===== src/rtl/conf_bus_master.sv =====
`timescale 1ns/1ps
// Byte-stream to configuration-bus initiator: decodes write/read commands, drives the
// adr/wdt/val write strobe, captures rdt and returns it as a response byte stream.
module conf_bus_master #(
    parameter int DW_MA = 8,
    parameter int DW_MD = 16
) (
    input  logic             clk,
    input  logic             rstb,
    input  logic [7:0]       cmd_dat,
    input  logic             cmd_vld,
    output logic             cmd_rdy,
    output logic [7:0]       rsp_dat,
    output logic             rsp_vld,
    input  logic             rsp_rdy,
    output logic [DW_MA-1:0] adr,
    output logic [DW_MD-1:0] wdt,
    output logic             val,
    input  logic [DW_MD-1:0] rdt,
    output logic             busy,
    output logic [7:0]       err_cnt
);

    localparam int         NB    = DW_MD / 8;
    localparam logic [2:0] LAST  = 3'(NB - 1);
    localparam logic [7:0] OP_WR = 8'h01;
    localparam logic [7:0] OP_RD = 8'h02;

    typedef enum logic [2:0] {
        S_IDLE  = 3'd0,
        S_ADDR  = 3'd1,
        S_WDATA = 3'd2,
        S_WRITE = 3'd3,
        S_RADR  = 3'd4,
        S_RCAP  = 3'd5,
        S_RSEND = 3'd6
    } state_t;

    state_t           state_r;
    state_t           state_s;
    logic             wr_r;
    logic [2:0]       cnt_r;
    logic [DW_MA-1:0] adr_r;
    logic [DW_MD-1:0] wdt_r;
    logic [DW_MD-1:0] shf_r;
    logic             val_r;
    logic             rsp_vld_r;
    logic             busy_r;
    logic [7:0]       err_r;
    logic             rdy_state_s;
    logic             last_s;

    // Ready is gated by reset so it reads low while rstb is held and high right after release.
    assign rdy_state_s = (state_r == S_IDLE) || (state_r == S_ADDR) || (state_r == S_WDATA);
    assign cmd_rdy     = rstb & rdy_state_s;
    assign last_s      = (cnt_r == LAST);

    assign rsp_dat = shf_r[DW_MD-1 -: 8];
    assign rsp_vld = rsp_vld_r;
    assign adr     = adr_r;
    assign wdt     = wdt_r;
    assign val     = val_r;
    assign busy    = busy_r;
    assign err_cnt = err_r;

    // Next-state decode.
    always_comb begin
        state_s = state_r;
        case (state_r)
            S_IDLE: begin
                if (cmd_vld && ((cmd_dat == OP_WR) || (cmd_dat == OP_RD))) state_s = S_ADDR;
                else                                                       state_s = S_IDLE;
            end
            S_ADDR: begin
                if (cmd_vld) state_s = wr_r ? S_WDATA : S_RADR;
                else         state_s = S_ADDR;
            end
            S_WDATA: begin
                if (cmd_vld && last_s) state_s = S_WRITE;
                else                   state_s = S_WDATA;
            end
            S_WRITE: state_s = S_IDLE;
            S_RADR:  state_s = S_RCAP;
            S_RCAP:  state_s = S_RSEND;
            S_RSEND: begin
                if (rsp_rdy && last_s) state_s = S_IDLE;
                else                   state_s = S_RSEND;
            end
            default: state_s = S_IDLE;
        endcase
    end

    // State register, registered strobes and datapath loads.
    always_ff @(posedge clk or negedge rstb) begin
        if (!rstb) begin
            state_r   <= S_IDLE;
            wr_r      <= 1'b0;
            cnt_r     <= 3'd0;
            adr_r     <= '0;
            wdt_r     <= '0;
            shf_r     <= '0;
            val_r     <= 1'b0;
            rsp_vld_r <= 1'b0;
            busy_r    <= 1'b0;
            err_r     <= 8'd0;
        end else begin
            state_r   <= state_s;
            val_r     <= (state_s == S_WRITE);
            rsp_vld_r <= (state_s == S_RSEND);
            busy_r    <= (state_s != S_IDLE);
            case (state_r)
                S_IDLE: begin
                    cnt_r <= 3'd0;
                    if (cmd_vld) begin
                        if (cmd_dat == OP_WR)      wr_r  <= 1'b1;
                        else if (cmd_dat == OP_RD) wr_r  <= 1'b0;
                        else if (err_r != 8'hFF)   err_r <= err_r + 8'd1;
                    end
                end
                S_ADDR: begin
                    if (cmd_vld) adr_r <= cmd_dat[DW_MA-1:0];
                end
                S_WDATA: begin
                    if (cmd_vld) begin
                        wdt_r <= DW_MD'({wdt_r, cmd_dat});
                        cnt_r <= cnt_r + 3'd1;
                    end
                end
                S_RCAP: begin
                    shf_r <= rdt;
                    cnt_r <= 3'd0;
                end
                S_RSEND: begin
                    if (rsp_rdy) begin
                        shf_r <= DW_MD'({shf_r, 8'h00});
                        cnt_r <= cnt_r + 3'd1;
                    end
                end
                default: begin
                    cnt_r <= cnt_r;
                end
            endcase
        end
    end

endmodule


===== config.mk =====
export PLATFORM = asap7
export DESIGN_NAME = conf_bus_master
export DESIGN_NICKNAME = d
export VERILOG_FILES = /design/src/rtl/conf_bus_master.sv
export SDC_FILE = /design/constraint.sdc
export NUM_CORES = 1
export LEC_CHECK = 0
export BUFFER_PORTS_ARGS = -buffer_cell BUFx2_ASAP7_75t_R
export CORE_MARGIN = 1
export CORE_UTILIZATION = 35
export CORNER = TC
export DETAILED_ROUTE_END_ITERATION = 12
export HOLD_SLACK_MARGIN = 6.0
export PLACE_DENSITY_LB_ADDON = 0.1
export SLEW_MARGIN = 20
export SYNTH_ARGS = -nofsm -noshare
export SYNTH_HDL_FRONTEND = slang
export SYNTH_SLANG_ARGS = --single-unit

===== constraint.sdc =====
# times in ps, capacitances in fF
create_clock -name clk -period 360 [get_ports clk]
set_clock_uncertainty 5 [all_clocks]
set_input_delay 18 -clock clk [delete_from_list [all_inputs] [get_ports clk]]
set_output_delay 18 -clock clk [all_outputs]
set_load 2 [all_outputs]

After elaboration in Yosys (flattened, before gate mapping)
Index checks and enable logic that the tools add are counted.
- register bits after elaboration: 58
- input port bits: 28
- output and inout port bits: 44
- logic and storage cells: 59
- $add $sub $neg: 2
- eq/ne operators: 13
- mux-type cells: 13
- bitwise logic cells: 3
- reduce and logical (&&, ||, !) cells: 18
- operator list (cell ; count):
    $pmux W16 S2 ; 1
    $pmux W3 S6 ; 1
    $mux W16 ; 1
    $mux W3 ; 5
    $eq A3 B3 Y1 const B ; 4
    $pmux W3 S3 ; 1
    $add A8 B1 Y8 const B ; 1
    $eq A8 B1 Y1 const B ; 1
    $eq A8 B2 Y1 const B ; 1
    $ne A8 B8 Y1 const B ; 1
    $eq A3 B1 Y1 const B ; 2
    $eq A3 B2 Y1 const B ; 2
    $reduce_and A2 Y1 ; 3
    $reduce_and A3 Y1 ; 2
    $reduce_bool A3 Y1 ; 2
    $reduce_and A5 Y1 ; 1
    $mux W1 ; 4
    $ne A2 B2 Y1 const B ; 2
    $reduce_bool A2 Y1 ; 2
    $add A3 B1 Y3 const B ; 1
    $logic_and A1 B1 Y1 ; 3
    $logic_not A3 Y1 ; 1
    $logic_or A1 B1 Y1 ; 3
    $not A1 Y1 ; 2
    other kinds (2) ; 2

Logic depth before layout (Yosys ltp)
- depth after elaboration: 6
- gate-level depth with buffers: 7
- mapped depth without buffers: 5

Worst setup path before layout
OpenSTA, ideal clock, no wires.
- path kind: register to register
- start point: register err_r[1] (netlist: err_cnt[1])
- end point: register err_r[5] (netlist: err_cnt[5])
- library setup time: 27.1 ps
- data arrival time: 251.8 ps
- data required time: 327.9 ps
- slack: 76.1 ps
- cell stages (with the launch flop): 6
- buffers on the path: 0
- clock period less this slack: 283.9 ps
- cell sequence: DFFASRHQNx1 OR4x1 OR5x2 NAND3x2 OR4x2 XNOR2x1
- word-level cells in the longest chain between the ends: 2
- elaborated cells between the ends (all ways): 3
- classes of those cells: 1 x add/sub; 1 x eq/ne; 1 x reduce/logical
- ends and longest elaborated chain (item ; RTL line ; source):
    start, declared ; 49 ; logic [7:0] err_r;
    start signal, assigned ; 117 ; else if (err_r != 8'hFF) err_r <= err_r + 8'd1;
    parallel branches: the longest is 2 deep, another holds $add A8 B1 Y8 ; - ;
Parallel ways; which one is timed is not known.
A chain may end at the register's enable or synchronous reset.

Worst setup path in the final report
- start point: register state_r[0]
- end point: register shf_r[6]
- word-level cells in the longest chain between the ends: 3
- elaborated cells between the ends (all ways): 6
- classes of those cells: 3 x eq/ne; 1 x mux; 2 x reduce/logical
- ends and longest elaborated chain (item ; RTL line ; source):
    start, declared ; 39 ; state_t state_r;
    start signal, assigned ; 107 ; state_r <= state_s;
    $eq A3 B3 Y1 ; 111 ; case (state_r)
    $ne A2 B2 Y1 (no source line) / $reduce_bool A2 Y1 (equally long branches) ; - ;
    $reduce_and A2 Y1 (no source line) ; - ;
    end signal, assigned ; 130 ; shf_r <= rdt;
    end signal, assigned ; 135 ; shf_r <= DW_MD'({shf_r, 8'h00});
    end, declared ; 45 ; logic [DW_MD-1:0] shf_r;
Parallel ways exist; a longest one is shown, timed or not.

==> key figures <==
Run status
  • Status: finished, final reports clean

GRT
  • Total global-route track usage: 0.0645
  • GRT Residual Overflow: 0
  • Largest net degree at the start of global routing: slightly below 60
  • First-pass GRT wire length: about 1400 um
  • Vias in the first global route: 2894

Flow run
  • Max-cap violations: 0

Power
  • Pwr/cell area: 16500 nW/um^2
  • Tot Pwr: around 0.9 mW
  • Leak: 37.5 nW
  • VDD IR-drop max: about 0.0055 V

Setup path
  • CP Max Fanout: 16
  • Worst setup path category: reg2reg
  • R2R depth: 5
  • CP startpoint kind: flop
  • Crit path required time: 411 ps
  • Setup crit end kind: flop
  • Critical path arrival: between 300 and 400 ps

Layout
  • Ant diodes: 0
  • Non-Filler Instances: between 500 and 600
  • FILL cells: roughly 660
  • Fraction of layout instances using a drive strength above 1: 0.422
  • Fin nets: 483
  • Area grow syn2layout: 33.0%

Drt
  • M2 WL: 353 um
  • DRC: 0
  • WL final: 851 um
  • Antenna Nets Post-Route: 0
  • Via count: 2989
  • First-pass detailed-route iteration total: 4
  • M4 wire len: approximately 74 um
  • DR WL M3: about 390 um
  • DRT iter0 DRCs: 54
  • Wirelength per Cell: 1.58 um
  • Vias per cell: ~5.5

CTS
  • Post-CTS sizing: 0
  • CTS tree: built
  • Sink Count: 58
  • Clock buffer depth: 2
  • CTS Buf Count: 9
  • Clock Latency Late Sink: roughly 61 ps
  • CTS clk-pin slew, worst paths: 20 ps
  • Clk root buf: BUFx4
  • Htree depth: 3

Logic synthesis
  • Top FF cell, synth: DFFASRHQNx1
  • Gate Count Post-Synth: ~290
  • Syn Area/Cell: about 0.15 um^2
  • Synth top area cells: DFFASRHQNx1 (53%), INVx1 (6.3%), AO21x1 (5.0%)
  • Netlist Area Pre-Place: roughly 42 um^2
  • Main combinational cell family by area after synthesis: compound AO/OA/AOI/OAI gates
  • Compound-Gate Fraction of Synth Area: 0.175
  • Yosys reg bits: just under 60
  • Synthesis warning total: 1
  • Top cell type's share of synthesized area: 0.525
  • Post-synthesis async set-or-reset flop share: 1.00
  • Post-synthesis xor/xnor area fraction: 0.0317
  • Synth unique cells: 34
  • Post-synthesis adder-cell area fraction: 0
  • Seq/Total Area, Yosys: 0.525
  • Area share of and/or/nand/nor cells after synthesis: 0.162
  • Cell taking the most area after synthesis: DFFASRHQNx1

Placement
  • Post-DP HPWL: just under 600 um
  • Placer Congestion: 0.547
  • Port Buffer Count: 71
  • Placed cells: around 480
  • Setup slack at placement: 60.7 ps

STA
  • WHS: ~8.3 ps
  • Max-slew violation count: 0
  • Slew margin rel.: 0.438
  • Final period utilization: 0.884
  • # setup viols final: 0
  • Crit path time final: approximately 320 ps
  • Tightest Pin Transition: 180 ps
  • Fin Setup TNS: 0 ps
  • Worst setup margin: ~42 ps
  • Final Hold Viols: 0
  • Fmax: approximately 3.1 GHz
  • RSZ-0062 raised after global routing: no

Floorplanning
  • Die width: around 13 um
  • Die ar.: ~170 um^2
  • Initial Util: 0.355
  • Die Ht: between 10 and 15 um
  • Ports: between 70 and 80
  • Rows: 40
  • CORE AREA: approximately 120 um^2

Min path
  • Hold depth: 4
  • Worst hold path type: in2reg
[power breakdown]
group | internal (mW) | total (mW) | switching (mW)
combinational | 0.196 | 0.392 | 0.196
clock | 0.0967 | 0.164 | 0.0671
sequential | 0.303 | 0.364 | 0.0618
[metal layers]
metal | global-route usage | share of wire
M2 | 0.148 | 0.41
M3 | 0.115 | 0.45
M4 | 0.0277 | 0.087
M5 | 0.0306 | 0.042
M6 | 0 | 0
M7 | 0 | 0
[repair_timing]
item | CTS | global route
hold endpoints to repair | 46 | 1
hold buffers | 46 | 1
setup buffers | 0 | 0
[worst max-delay path, stage by stage, from the launching register on]
cell	delay [ps]
DFFASRHQNx1	80
INVx1	38
AND3x1	59
AOI21x1	60
AO22x1	48
BUFx2	21
[flip-flops by register name (all words and copies together), names as in the netlist, 3 cells and up]
register / flops
err_cnt: 8
state_r: 3
adr: 8
wdt: 16
cnt_r: 3
shf_r: 16
[kinds of logic after synthesis]
| family | count (synthesis) |
|---|---|
| flip-flops | 58 |
| XOR/XNOR | 8 |
| buffers and inverters | 81 |
| AO/OA/AOI/OAI | 68 |
| AND/OR/NAND/NOR | 71 |
| other | 1 |
[worst paths after layout]
path	end	startpoint	slack (ps)
setup / recovery	shf_r[6]$_DFFE_PN0P_	state_r[0]$_DFF_PN0_	42
hold / removal	shf_r[3]$_DFFE_PN0P_	rdt[3]	8
setup reg to reg	shf_r[6]$_DFFE_PN0P_	state_r[0]$_DFF_PN0_	42
hold reg to reg	shf_r[15]$_DFFE_PN0P_	shf_r[15]$_DFFE_PN0P_	52
max in group asynchronous	shf_r[11]$_DFFE_PN0P_	rstb	290
min in group asynchronous	adr[1]$_DFFE_PN0P_	rstb	18
[stage by stage]
| step | instance area [um^2] | util |
|---|---|---|
| floorplan | 44.3 | - |
| global placement | 50.3 | 0.427 |
| detailed placement | 50.3 | 0.427 |
| CTS | 55.6 | 0.472 |
| global route | 55.7 | 0.473 |
| finish | 55.7 | 0.473 |
[area by class of cell]
cell class,count,area [um^2],share of cell area
tie cells,58,2.54,0.0456
flip-flops and latches,58,22.0,0.395
repair buffers,120,8.78,0.158
clock buffers,16,1.92,0.0346
multi-input cells,147,15.4,0.277
well taps,80,2.33,0.0419
inverters,61,2.70,0.0485
[layout by cell type, fill, tap and decap left out, drive strengths merged, types with 8 or more instances in the layout]
| cell | Yosys | layout |
|---|---|---|
| BUF | 20 | 136 |
| INV | 61 | 61 |
| DFFASRHQN | 58 | 58 |
| TIEHI | 1 | 58 |
| AO21 | 24 | 24 |
| AND2 | 18 | 18 |
| NAND2 | 18 | 18 |
| OA21 | 11 | 11 |
| OA211 | 10 | 10 |
| NOR2 | 9 | 9 |
| AOI21 | 9 | 9 |
| AO22 | 8 | 8 |
[cell usage after synthesis (all sizes together) (5+ instances only)]
master	count
AND2	18
AND3	5
AO21	24
AO22	8
AOI21	9
BUF	20
DFFASRHQN	58
INV	61
NAND2	18
NOR2	9
OA21	11
OA211	10
OR2	5
OR4	6
XNOR2	7
Note: power is estimated with default switching activity, not from simulation.
